===== src/rtl/aes_pkg.sv =====
// ---------------------------------------------------------------------------
// aes_pkg
// Shared constants and helpers for the AES round datapath stages
// (ShiftRows pipeline today, MixColumns successor later).
//   NB_MIN / NB_MAX : supported Rijndael block widths in columns
//   MODE_*          : per-transaction transform select
//   rowOffset()     : cyclic shift applied to row r for a given block width
// ---------------------------------------------------------------------------
package aes_pkg;

    localparam int NB_MIN = 4;
    localparam int NB_MAX = 8;

    localparam logic [1:0] MODE_FWD = 2'b00;
    localparam logic [1:0] MODE_INV = 2'b01;
    localparam logic [1:0] MODE_BYP = 2'b10;
    localparam logic [1:0] MODE_RSV = 2'b11;

    // Rijndael uses offsets 0,1,2,3 for 4/6 columns and 0,1,3,4 for 8.
    function automatic int rowOffset(input int nb, input int r);
        if (nb == 8 && r >= 2) begin
            return r + 1;
        end
        return r;
    endfunction

endpackage


===== src/rtl/shift_rows_perm.sv =====
// ---------------------------------------------------------------------------
// shift_rows_perm
// Combinational ShiftRows / InvShiftRows / bypass byte permutation.
// Ports:
//   mode  in  2     MODE_FWD, MODE_INV, anything else passes through
//   in    in  32*NB state, byte s[r][c] at [W-1-8*(4c+r) -: 8]
//   out   out 32*NB permuted state, same packing
// ---------------------------------------------------------------------------
module shift_rows_perm
    import aes_pkg::*;
#(
    parameter int NB = 4
) (
    input  logic [1:0]         mode,
    input  logic [32*NB-1:0]   in,
    output logic [32*NB-1:0]   out
);

    localparam int W = 32 * NB;

    logic [W-1:0] fwdState;
    logic [W-1:0] invState;

    // Pure wiring: each output byte is a fixed source byte per direction.
    for (genvar r = 0; r < 4; r++) begin : gRow
        localparam int OFF = rowOffset(NB, r);
        for (genvar c = 0; c < NB; c++) begin : gCol
            localparam int FWD_SRC = (c + OFF) % NB;
            localparam int INV_SRC = (c + NB - OFF) % NB;
            assign fwdState[W-1-8*(4*c+r) -: 8] = in[W-1-8*(4*FWD_SRC+r) -: 8];
            assign invState[W-1-8*(4*c+r) -: 8] = in[W-1-8*(4*INV_SRC+r) -: 8];
        end
    end

    always_comb begin
        out = in;
        case (mode)
            MODE_FWD: out = fwdState;
            MODE_INV: out = invState;
            default:  out = in;
        endcase
    end

endmodule


===== src/rtl/shift_rows_pipe.sv =====
// ---------------------------------------------------------------------------
// shift_rows_pipe
// Flow-controlled ShiftRows stage: permutes on the input side and stores the
// result with its tag in a DEPTH-entry circular FIFO.
// Ports:
//   clk, rstN                 clock, synchronous active-low reset
//   inValid/inReady           input handshake
//   inMode[1:0]               00 fwd, 01 inverse, 10 bypass, 11 bypass+flag
//   inState[W-1:0], inTag     state and sideband tag
//   outValid/outReady         output handshake
//   outState, outTag          head entry
//   outBadMode                head entry was submitted with mode 11
// ---------------------------------------------------------------------------
module shift_rows_pipe
    import aes_pkg::*;
#(
    parameter int NB    = 4,
    parameter int DEPTH = 2,
    parameter int TAGW  = 4
) (
    input  logic                clk,
    input  logic                rstN,
    input  logic                inValid,
    output logic                inReady,
    input  logic [1:0]          inMode,
    input  logic [32*NB-1:0]    inState,
    input  logic [TAGW-1:0]     inTag,
    output logic                outValid,
    input  logic                outReady,
    output logic [32*NB-1:0]    outState,
    output logic [TAGW-1:0]     outTag,
    output logic                outBadMode
);

    localparam int W        = 32 * NB;
    localparam int PW       = (DEPTH > 1) ? $clog2(DEPTH) : 1;
    localparam int SLOTS    = 1 << PW;
    localparam logic [PW-1:0] LAST_PTR  = PW'(DEPTH - 1);
    localparam logic [2:0]    DEPTH_CNT = 3'(DEPTH);

    if (NB < NB_MIN || NB > NB_MAX || NB == 5 || NB == 7) begin : gBadNb
        $error("shift_rows_pipe: NB must be 4, 6 or 8");
    end
    if (DEPTH < 1 || DEPTH > 4) begin : gBadDepth
        $error("shift_rows_pipe: DEPTH must be 1..4");
    end

    logic [W-1:0]    permState;
    logic            push;
    logic            pop;
    logic [PW-1:0]   wrPtr;
    logic [PW-1:0]   rdPtr;
    logic [2:0]      count;

    // Storage is rounded up to a power of two so pointer width matches the
    // index width; slots at or beyond DEPTH are never addressed.
    logic [W-1:0]    memState [0:SLOTS-1];
    logic [TAGW-1:0] memTag   [0:SLOTS-1];
    logic            memBad   [0:SLOTS-1];

    shift_rows_perm #(.NB(NB)) uPerm (
        .mode (inMode),
        .in   (inState),
        .out  (permState)
    );

    // Full buffer can still accept when the head leaves in the same cycle.
    assign inReady  = rstN && ((count < DEPTH_CNT) || outReady);
    assign outValid = (count != 3'd0);
    assign push     = inValid && inReady;
    assign pop      = outValid && outReady;

    assign outState   = memState[rdPtr];
    assign outTag     = memTag[rdPtr];
    assign outBadMode = memBad[rdPtr];

    always_ff @(posedge clk) begin
        if (!rstN) begin
            wrPtr <= '0;
            rdPtr <= '0;
            count <= '0;
            // Cleared so the outputs read zero while the buffer is empty.
            for (int i = 0; i < SLOTS; i++) begin
                memState[i] <= '0;
                memTag[i]   <= '0;
                memBad[i]   <= 1'b0;
            end
        end else begin
            if (push) begin
                memState[wrPtr] <= permState;
                memTag[wrPtr]   <= inTag;
                memBad[wrPtr]   <= (inMode == MODE_RSV);
                wrPtr           <= (wrPtr == LAST_PTR) ? '0 : wrPtr + 1'b1;
            end
            if (pop) begin
                rdPtr <= (rdPtr == LAST_PTR) ? '0 : rdPtr + 1'b1;
            end
            case ({push, pop})
                2'b10:   count <= count + 3'd1;
                2'b01:   count <= count - 3'd1;
                default: count <= count;
            endcase
        end
    end

endmodule


===== config.mk =====
export PLATFORM = asap7
export DESIGN_NAME = shift_rows_pipe
export DESIGN_NICKNAME = d
export VERILOG_FILES = /design/src/rtl/aes_pkg.sv /design/src/rtl/shift_rows_perm.sv /design/src/rtl/shift_rows_pipe.sv
export SDC_FILE = /design/constraint.sdc
export NUM_CORES = 1
export LEC_CHECK = 0
export ABC_AREA = 1
export BUFFER_PORTS_ARGS = -buffer_cell BUFx2_ASAP7_75t_R
export CORE_ASPECT_RATIO = 1.25
export CORE_MARGIN = 1
export CORE_UTILIZATION = 30
export CORNER = TC
export DETAILED_ROUTE_END_ITERATION = 10
export RECOVER_POWER = 50
export SETUP_SLACK_MARGIN = 30.0
export SLEW_MARGIN = 40
export SYNTH_ARGS = -nofsm -noshare
export SYNTH_HDL_FRONTEND = slang
export SYNTH_SLANG_ARGS = --single-unit

===== constraint.sdc =====
# times in ps, capacitances in fF
create_clock -name clk -period 665 [get_ports clk]
set_input_delay 133 -clock clk [delete_from_list [all_inputs] [get_ports clk]]
set_output_delay 133 -clock clk [all_outputs]
set_load 5 [all_outputs]

== Word level (Yosys, flattened, before mapping) ==
Memories as Yosys holds them, arrays and structs flattened. A register that Yosys moved wholly into a read port is not among the register bits.
Cells that the tools add are included.
Word-level totals
  RAM bits: 266
  ROM bits: 0
  memories kept: 3
  output and inout port bits: 135
  latch bits: 0
  flip-flop bits (word level): 5
Memories
  memState: depth 2, bits a word 128, read ports 1, clocked after Yosys merged registers in 1, wr ports 2, RTL line shift_rows_pipe.sv:57  | logic [W-1:0] memState [0:SLOTS-1];
  memTag: depth 2, bits a word 4, read ports 1, clocked after Yosys merged registers in 1, wr ports 2, RTL line shift_rows_pipe.sv:58  | logic [TAGW-1:0] memTag [0:SLOTS-1];
  memBad: depth 2, bits a word 1, read ports 1, clocked after Yosys merged registers in 1, wr ports 2, RTL line shift_rows_pipe.sv:59  | logic memBad [0:SLOTS-1];
Cells by class
  mux-type cells: 23
  bitwise logic cells: 0
  $add $sub $neg: 4
  multipliers: 0
  equality and inequality tests: 4
  reductions and logical operators: 10
  divide/modulo/power cells: 0
  order comparisons: 1
  shifts and indexed selects: 0
Operators with widths (count)
  120-bit one-hot mux with 2 select lines: 1
  128-bit 2-to-1 mux: 1
  128-bit OR reduction: 1
  1-bit 2-to-1 mux: 19
  3-bit one-hot mux with 2 select lines: 1
  2-bit by 1-bit equality test with 1-bit output, second input constant: 2
  2-bit equality test, second input constant: 2
  4-bit 2-to-1 mux: 1
  4-bit OR reduction: 1
  3-bit by 1-bit adder with 3-bit output, second input constant: 1
  1-bit logical AND: 3
  3-bit by 2-bit less-than comparator with 1-bit output, second input constant: 1
  3-bit nonzero test: 1
  3-bit by 1-bit subtractor with 3-bit output, second input constant: 1
  1-bit adder, second input constant: 2
  2-bit zero test: 1
  2-bit nonzero test: 1
  1-bit logical OR: 1
  1-bit OR reduction: 1

== Longest topological paths before layout ==
Gate-level depths: netlist of run 1.
  depth after elaboration: 9
  depth in mapped cells: 7
  mapped depth without buffers: 6

== By module ==
A second synthesis of run 1 with hierarchy kept.
Unflattened totals
  cell total of the unflattened synthesis: 1598
  area total of the unflattened synthesis: 204.922 µm²
Modules (own cells, without submodules)
  shift_rows_pipe: area each 164.404 µm², cells an instance 1200, times used 1
  shift_rows_perm: area each 40.518 µm², cells an instance 398, times used 1

== Worst setup path before layout of run 1 ==
No wires, ideal clock.
  kind: input to register
  from: input rstN
  to: memory memState[1][100] (netlist name)
  buffers on the path: 2
  arrival time: 310.1 ps
  slack: 334.4 ps
  stages on the path: 7
  required time: 644.5 ps
  path through: INVx2 -> NOR3x2 -> AOI21x1 -> BUFx3 -> BUFx4f -> NAND2x1 -> NAND2x1
RTL lines
  from (decl): RTL line shift_rows_pipe.sv:22  | input logic rstN,
  to (decl): RTL line shift_rows_pipe.sv:57

==> flow_summary.toml, run 1 <==
[worst_hold_path]
min_path_type = "reg -> reg"

[layout]
utilization = 0.342
num-nets-final = 2001
stdcell_area_sq_um = 228
final_layout_size_suffix_gt1_frac = 0.222
synthToLayoutAreaGrowth_pct = 13.4
antenna_cells = 0

[power_and_ir_drop]
p_leak_nw = 194
vdd_drop_max_mv = 1.81
powerDensity_nw_per_um2 = 5950

[floorplanning]
row_count = 107
fp.coreArea_sq_um = 668
die_height_um = 31.0
io_pins = 273
die_area_sq_um = 780
dieWidth_um = 25.2
start_util = 0.302

[synthesis]
ys_warn_count = 1
synthFlopType = "DFFHQNx1"
async_flop_share = 0
synth_nets = 1798
synth-seq-area-share = 0.394
synth_common_cells = "NAND2x1, DFFHQNx1, INVx1"
syn_area_sq_um = 201
yosys-top-cells-area = "DFFHQNx1, NAND2x1, OAI22x1"
synth_cell_types = 21
synth_most_common_cell = "NAND2x1"
synth_top_area_share = 0.394
netlist_instances = 1660
syn_avg_cell_area_sq_um = 0.121
synth-seq-cells = 272
synth_top_area_cell = "DFFHQNx1"

[sta]
hold_viol = 0
setup_ws_ps = 141
maxSlewHeadroom = -0.265
setup_viol = 0
finalCritPeriodShare = 0.788
finalSetupTns_ps = 0
clock-skew-final_ps = 8.29
period_needed_ps = 524
fmax_ghz = 1.91
drv_slew = 227
rsz0062_at_grt = "no"
tightest_slew_ps = 405

[placed_design]
placed_cell_area_sq_um = 221
hpwlAfterDp_mm = 3.59
portBuffers = 272
post-place-ws_ps = 252
routabilityCongestion = 0.563

[drt]
first_pass_iters = 5
drt-initial-drc-count = 312
via_count = 14150
drc = 0
vias_per_cell = 6.78
wl_m2_mm = 1.96
routed-wl-m4_um = 415
wl_mm = 5.08
drtAntennaViolNets = 0
wire_per_inst_um = 2.43
m3_length_mm = 2.54

[clocking]
cts_made_buffers = 17
path_clk_slew_ps = 17
cts_root_buffer = "BUFx8"
tritoncts = "done"
numClockSinks = 272
insertion_delay_ps = 86
hold_buffers = 0
ctsResizeCount = 0
cts_max_level = 1
cts_buffer_depth = 3
postCtsSetupRepairBufs = 0

[setup_path]
cp_max_fo = 46
arrival_ps = 391
max_stage_delay_ps = 89
crit_required_ps = 532
crit_type = "reg -> out"
worstSetupEndpointType = "output port"
path_cells = "BUFx6f, BUFx24, BUFx24, NOR2x1, AO21x1, BUFx2"
startpoint_type = "flop"
slowest_stage = "DFFHQNx3"
crit_top_cell = "BUFx24"

[job]
cap_viol_max_count = 0

[status]
violations = "max-slew violations"
outcome = "finished, violations left"

[global_route]
overflow = 0
grt_pass1_vias = 13196
grt_pass1_wl_mm = 7.51
grt_start_max_net_pins = 96
grt_usage = 0.0763
==> cells in the final DEF (no fill, tap or decap), types with 2 or more instances in the layout <==
master / instances
AND2x2: 65
AO21x1: 149
AO221x1: 64
AOI21x1: 7
BUFx10: 2
BUFx16f: 14
BUFx2: 285
BUFx24: 4
BUFx3: 3
BUFx4f: 3
BUFx6f: 6
BUFx8: 3
DFFHQNx1: 271
INVx1: 260
INVx3: 6
NAND2x1: 406
NAND2x2: 2
NAND3x1: 2
NOR2x1: 154
OA21x2: 19
OAI21x1: 5
OAI22x1: 138
==> worst paths after layout <==
| kind | slack (ps) | from | cells after the start | to |
|---|---|---|---|---|
| worst max register to register | 153 | count[1]$_SDFFE_PN0P_ | 6 | memState[1][40]$_SDFFCE_PN0P_ |
| worst max-delay path | 141 | flop | 6 | outState[51] |
| worst min-delay path | 51 | memState[0][109]$_SDFFCE_PN0P_ | 1 | memState[0][109]$_SDFFCE_PN0P_ |
| worst min register to register | 51 | memState[0][109]$_SDFFCE_PN0P_ | 1 | memState[0][109]$_SDFFCE_PN0P_ |
==> critical path: cells and delay by family (launching register included) <==
family / cells / cell delay, ps
compound gates: 1 / 21
buf+inv: 4 / 134
flops: 1 / 89
simple gates: 1 / 19
==> cell type report <==
class,count,area (sq um)
clock buffers,25,5.99
fillers,3184,439
multi-input cells,1014,102
inverters,263,11.6
clock inverters,4,0.292
well taps,214,6.24
flip-flops and latches,272,79.3
repair buffers,295,23.4
==> report_power, final <==
part | switching (mW) | internal, mW
sequential | 0.0299 | 0.557
combinational | 0.269 | 0.141
clock | 0.174 | 0.187
total | 0.473 | 0.885
==> metal layers <==
layer	GRT usage	share of wire	vias to the layer above
M1	-	-	5673
M2	0.168	0.39	7590
M3	0.164	0.50	731
M4	0.0206	0.082	156
M5	0.0165	0.032	0
M6	0	0	0
M7	0	0	-
==> kinds of logic (layout without fill, tap and decap cells) <==
logic type | count (synthesis) | count (layout) | share of synthesized area
AO/OA/AOI/OAI | 383 | 383 | 0.228
AND/OR/NAND/NOR | 630 | 630 | 0.276
buffers and inverters | 374 | 587 | 0.101
XOR/XNOR | 1 | 1 | 0.000796
flip-flops | 272 | 272 | 0.394
==> registers in the layout (all words and copies together) (netlist names), named ones only <==
register and count:
memBad 2, rdPtr 1, memState 256, memTag 8
wrPtr 1, count 3
==> through the flow <==
step           power (mW)  cells  hold WS [ps]
2_1_floorplan       0.916   1660          49.5
3_3_place_gp         1.01   2052          50.7
3_5_place_dp         1.01   2052          51.2
4_1_cts              1.36   2081          51.2
5_1_grt              1.40   2087          51.5
6_report             1.36   2087          50.6
Power figures use the tool's default switching activity.
==> run 2: changes to the inputs <==
==> constraint.sdc (replaced) <==
# times in ps, capacitances in fF
create_clock -name clk -period 550 [get_ports clk]
set_input_delay 110 -clock clk [delete_from_list [all_inputs] [get_ports clk]]
set_output_delay 110 -clock clk [all_outputs]
set_load 5 [all_outputs]
==> run 2 against run 1 <==
  * The run still ends with max-slew violations unresolved
  * First-iteration DRC count up 0.32%
  * Clock skew down 0.70 ps
  * Setup slack worse by 96 ps
  * Clock power up 25%
  * Cell count up 0.14%
  * Highest routed layer unchanged
==> flow_summary.toml, run 2 (synthesis gave the netlist of run 1 again) <==
[layout]
multiInputGateArea_sq_um = 102
mostFrequentLayoutCells = "NAND2x1, BUFx2, DFFHQNx1"
nFillCells = 3179
num-nets-final = 2006
final_layout_size_suffix_gt1_frac = 0.224
final_common_cell = "NAND2x1"
antenna_cells = 0
synthToLayoutAreaGrowth_pct = 14.0
top_regs = "memState x256, memTag x8, count x3"
largest_register_ffs = 256
utilization = 0.344
seqCellArea_sq_um = 79.3
top_register = "memState"

[worst_hold_path]
min_path_type = "in -> reg"

[power_and_ir_drop]
p_leak_nw = 197
vdd_drop_max_mv = 2.07
powerDensity_nw_per_um2 = 7230

[global_route]
grt_pass1_wl_mm = 7.50
overflow = 0
grt_usage = 0.0765
grt_pass1_vias = 13044
grt_start_max_net_pins = 100

[drt]
drt-initial-drc-count = 313
wire_per_inst_um = 2.45
routed-wl-m4_um = 476
via_count = 14075
vias_per_cell = 6.73
m3_length_mm = 2.57
drc = 0
drtAntennaViolNets = 0
first_pass_iters = 6
wl_mm = 5.11
wl_m2_mm = 1.88

[clocking]
cts_made_buffers = 17
tritoncts = "done"
hold_buffers = 0
cts_root_buffer = "BUFx8"
path_clk_slew_ps = 20
postCtsSetupRepairBufs = 0
cts_buffer_depth = 3
ctsResizeCount = 0
cts_max_level = 1
insertion_delay_ps = 87
numClockSinks = 272

[floorplanning]
dieWidth_um = 25.2
die_height_um = 31.0
fp.coreArea_sq_um = 668
die_area_sq_um = 780
row_count = 107
start_util = 0.302
io_pins = 273

[placed_design]
routabilityCongestion = 0.569
post-place-ws_ps = 153
hpwlAfterDp_mm = 3.67
portBuffers = 272

[sta]
hold_viol = 0
finalCritPeriodShare = 0.918
maxSlewHeadroom = -0.336
setup_viol = 0
holdWs_ps = 42.9
rsz0062_at_grt = "no"
clock-skew-final_ps = 7.59
tightest_slew_ps = 427
finalSetupTns_ps = 0
drv_slew = 160
fmax_ghz = 1.98
setup_ws_ps = 45.4
period_needed_ps = 505

[setup_path]
max_stage_delay_ps = 117
crit_required_ps = 623
crit_top_cell = "BUFx2"
r2r_cells = 7
cp_top_family = "buffers and inverters"
worst-path-buf-inv = 3
r2r-start = "count[1]$_SDFFE_PN0P_"
cp_max_fo = 32
startpoint = "count[1]$_SDFFE_PN0P_"
crit_type = "reg -> reg"
startpoint_type = "flop"
setup.worst_path.end = "memState[0][88]$_SDFFCE_PN0P_"
path_cells = "AOI21x1, NOR3x1, NAND2x2, BUFx2, BUFx2, BUFx2, OAI22x1"
path_depth = 7
arrival_ps = 578
rr_endpoint = "memState[0][88]$_SDFFCE_PN0P_"
reg2reg_slack_ps = 45
worstSetupEndpointType = "flop"
slowest_stage = "BUFx2"

[status]
violations = "max-slew violations"
outcome = "finished, violations left"

[job]
cap_viol_max_count = 0
[run 2: changes by cell type in the layout (fill, tap and decap cells not counted), sizes merged]
cell and delta:
INV -2, BUF +5
[run 2: report_power, final]
part	switching [mW]	total [mW]	internal, mW
Clock	0.209	0.450	0.241
Combinational	0.328	0.502	0.173
Sequential	0.0353	0.709	0.673
Total	0.573	1.66	1.09
[run 2: metal layers]
metal,vias to the layer above,track usage,share of wire
M7,-,0,0
M3,764,0.164,0.50
M1,5681,-,-
M2,7468,0.164,0.37
M4,162,0.0246,0.093
M5,0,0.0181,0.035
M6,0,0,0
[run 2: final cells by class]
type	count	share of cell area
repair buffers	300	0.106
inverters	263	0.0506
well taps	214	0.0272
flip-flops and latches	272	0.346
clock buffers	25	0.0275
multi-input cells	1014	0.442
clock inverters	2	0.000953
[run 2: worst min path at each step]
stage | start | end | slack, ps | cells after the start
2_1_floorplan | memState[0][104]$_SDFFCE_PN0P_ | memState[0][104]$_SDFFCE_PN0P_ | 50 | 1
3_3_place_gp | memState[0][11]$_SDFFCE_PN0P_ | memState[0][11]$_SDFFCE_PN0P_ | 51 | 1
3_5_place_dp | memState[0][12]$_SDFFCE_PN0P_ | memState[0][12]$_SDFFCE_PN0P_ | 51 | 1
4_1_cts | inState[26] | memState[1][26]$_SDFFCE_PN0P_ | 39 | 3
5_1_grt | inState[24] | memState[1][24]$_SDFFCE_PN0P_ | 36 | 3
6_report | inState[26] | memState[1][26]$_SDFFCE_PN0P_ | 43 | 3
[run 2: worst min-delay path, cell delays in order]
cell,delay [ps]
BUFx2,15
INVx1,12
OAI22x1,11
[run 2: per-stage QoR]
step           std cells  power [mW]  area (sq um)
2_1_floorplan       1660        1.11           201
5_1_grt             2090        1.71           230
6_report            2090        1.66           230
3_3_place_gp        2054        1.22           222
3_5_place_dp        2054        1.23           222
4_1_cts             2081        1.67           228
==> run 3: changes to the inputs <==
--- a/config.mk
+++ b/config.mk
@@ -7,11 +7,14 @@
 export LEC_CHECK = 0
 export ABC_AREA = 1
 export BUFFER_PORTS_ARGS = -buffer_cell BUFx2_ASAP7_75t_R
+export CELL_PAD_IN_SITES_DETAIL_PLACEMENT = 1
+export CELL_PAD_IN_SITES_GLOBAL_PLACEMENT = 2
 export CORE_ASPECT_RATIO = 1.25
 export CORE_MARGIN = 1
 export CORE_UTILIZATION = 30
 export CORNER = TC
 export DETAILED_ROUTE_END_ITERATION = 10
+export PLACE_DENSITY_LB_ADDON = 0.1
 export RECOVER_POWER = 50
 export SETUP_SLACK_MARGIN = 30.0
 export SLEW_MARGIN = 40
==> run 3 against run 2 <==
  * The run still ends with max-slew violations unresolved
  * Register-to-register slack gained 12 ps
  * Clock skew grew 2.9 ps
  * Count of clock-buffer cells in the layout grew 1
  * Utilization grew 0.40 points
  * Critical path depth is the same
  * Highest routed layer unchanged
  * Cell area grew 1.2%
  * Via count is essentially flat
  * Worst hold slack gained 1.3 ps
  * Largest power group unchanged
  * Wire length grew 5.8%
  * Critical endpoint is now memState[1][29]$_SDFFCE_PN0P_
  * Die area is the same
==> flow_summary.toml, run 3 (synthesis gave the netlist of run 1 again) <==
[status]
outcome = "finished, violations left"
violations = "max-slew violations"

[global_route]
grt_pass1_wl_mm = 7.98
grt_pass1_vias = 13952
overflow = 0
grt_start_max_net_pins = 70
grt_usage = 0.0818

[placed_design]
placed_cell_area_sq_um = 223
routabilityCongestion = 0.545
portBuffers = 272
post-place-ws_ps = 153
hpwlAfterDp_mm = 3.89

[floorplanning]
row_count = 107
die_area_sq_um = 780
io_pins = 273
dieWidth_um = 25.2
die_height_um = 31.0
fp.coreArea_sq_um = 668
start_util = 0.302

[sta]
maxSlewHeadroom = -0.288
hold_viol = 0
period_needed_ps = 493
tightest_slew_ps = 412
finalCritPeriodShare = 0.896
drv_slew = 93
clock-skew-final_ps = 10.5
finalSetupTns_ps = 0
rsz0062_at_grt = "no"
fmax_ghz = 2.03
setup_viol = 0
setup_ws_ps = 57.0

[clocking]
cts_max_level = 1
insertion_delay_ps = 90
path_clk_slew_ps = 17
tritoncts = "done"
cts_made_buffers = 18
postCtsSetupRepairBufs = 0
cts_buffer_depth = 3
ctsResizeCount = 0
cts_root_buffer = "BUFx8"
hold_buffers = 0
numClockSinks = 272

[drt]
vias_per_cell = 6.71
drc = 0
wire_per_inst_um = 2.58
via_count = 14086
wl_mm = 5.41
first_pass_iters = 4
drtAntennaViolNets = 0
drt-initial-drc-count = 355

[setup_path]
crit_type = "reg -> reg"
arrival_ps = 570
worstSetupEndpointType = "flop"
crit_required_ps = 627
startpoint_type = "flop"
cp_max_fo = 30

[power_and_ir_drop]
powerDensity_nw_per_um2 = 7460
p_leak_nw = 201
vdd_drop_max_mv = 2.14

[layout]
final_common_cell = "NAND2x1"
top_regs = "memState x256, memTag x8, count x3"
synthToLayoutAreaGrowth_pct = 15.3
top_register = "memState"
largest_register_ffs = 256
utilization = 0.348
mostFrequentLayoutCells = "NAND2x1, BUFx2, DFFHQNx1"
stdcell_area_sq_um = 232
num-nets-final = 2015
final_layout_size_suffix_gt1_frac = 0.226
antenna_cells = 0

[worst_hold_path]
min_path_type = "in -> reg"

[job]
cap_viol_max_count = 0
run 3: worst paths after layout:
path,from,end,slack [ps],cells after the start
worst max-delay path,count[1]$_SDFFE_PN0P_,memState[1][29]$_SDFFCE_PN0P_,57,7
worst min-delay path,inState[123],memState[1][123]$_SDFFCE_PN0P_,44,3
worst max register to register,count[1]$_SDFFE_PN0P_,memState[1][29]$_SDFFCE_PN0P_,57,7
worst min register to register,memState[0][10]$_SDFFCE_PN0P_,memState[0][10]$_SDFFCE_PN0P_,50,1
run 3: per-stage QoR:
step	hold slack (ps)	std cells	total power, mW
finish	44.2	2100	1.73
floorplan	49.5	1660	1.11
CTS	37.5	2093	1.75
detailed placement	51.1	2064	1.23
global route	39.3	2100	1.79
global placement	50.6	2062	1.23
run 3: layer usage:
| layer | vias up | share of wire | routed length [um] | GRT usage |
|---|---|---|---|---|
| M7 | - | 0 | 0 | 0 |
| M6 | 0 | 0 | 0 | 0 |
| M5 | 0 | 0.031 | 169 | 0.0178 |
| M4 | 162 | 0.082 | 441 | 0.0293 |
| M3 | 598 | 0.50 | 2710 | 0.176 |
| M2 | 7626 | 0.39 | 2090 | 0.173 |
| M1 | 5700 | - | - | - |
run 3: layout make-up:
type | count | area (sq um)
Timing Repair Buffer | 308 | 25.7
Inverter | 263 | 11.5
Fill cell | 3964 | 435
Clock inverter | 3 | 0.321
Clock buffer | 26 | 7.61
Tap cell | 214 | 6.24
Multi-Input combinational cell | 1014 | 101
Sequential cell | 272 | 79.3
run 3: worst max-delay path, stage by stage (launching register included):
cell and delay (ps):
DFFHQNx1 70, AOI21x1 28, NOR3x1 47, NAND2x1 60, BUFx2 54, BUFx2 100, BUFx24 64, OAI22x1 18
run 3: power by group:
group          switching (mW)  internal [mW]  total (mW)  leakage (nW)
Clock                   0.225          0.297       0.523          12.3
Combinational           0.319          0.172       0.492           128
Sequential             0.0441          0.673       0.718          60.6
Total                   0.589           1.14        1.73           201
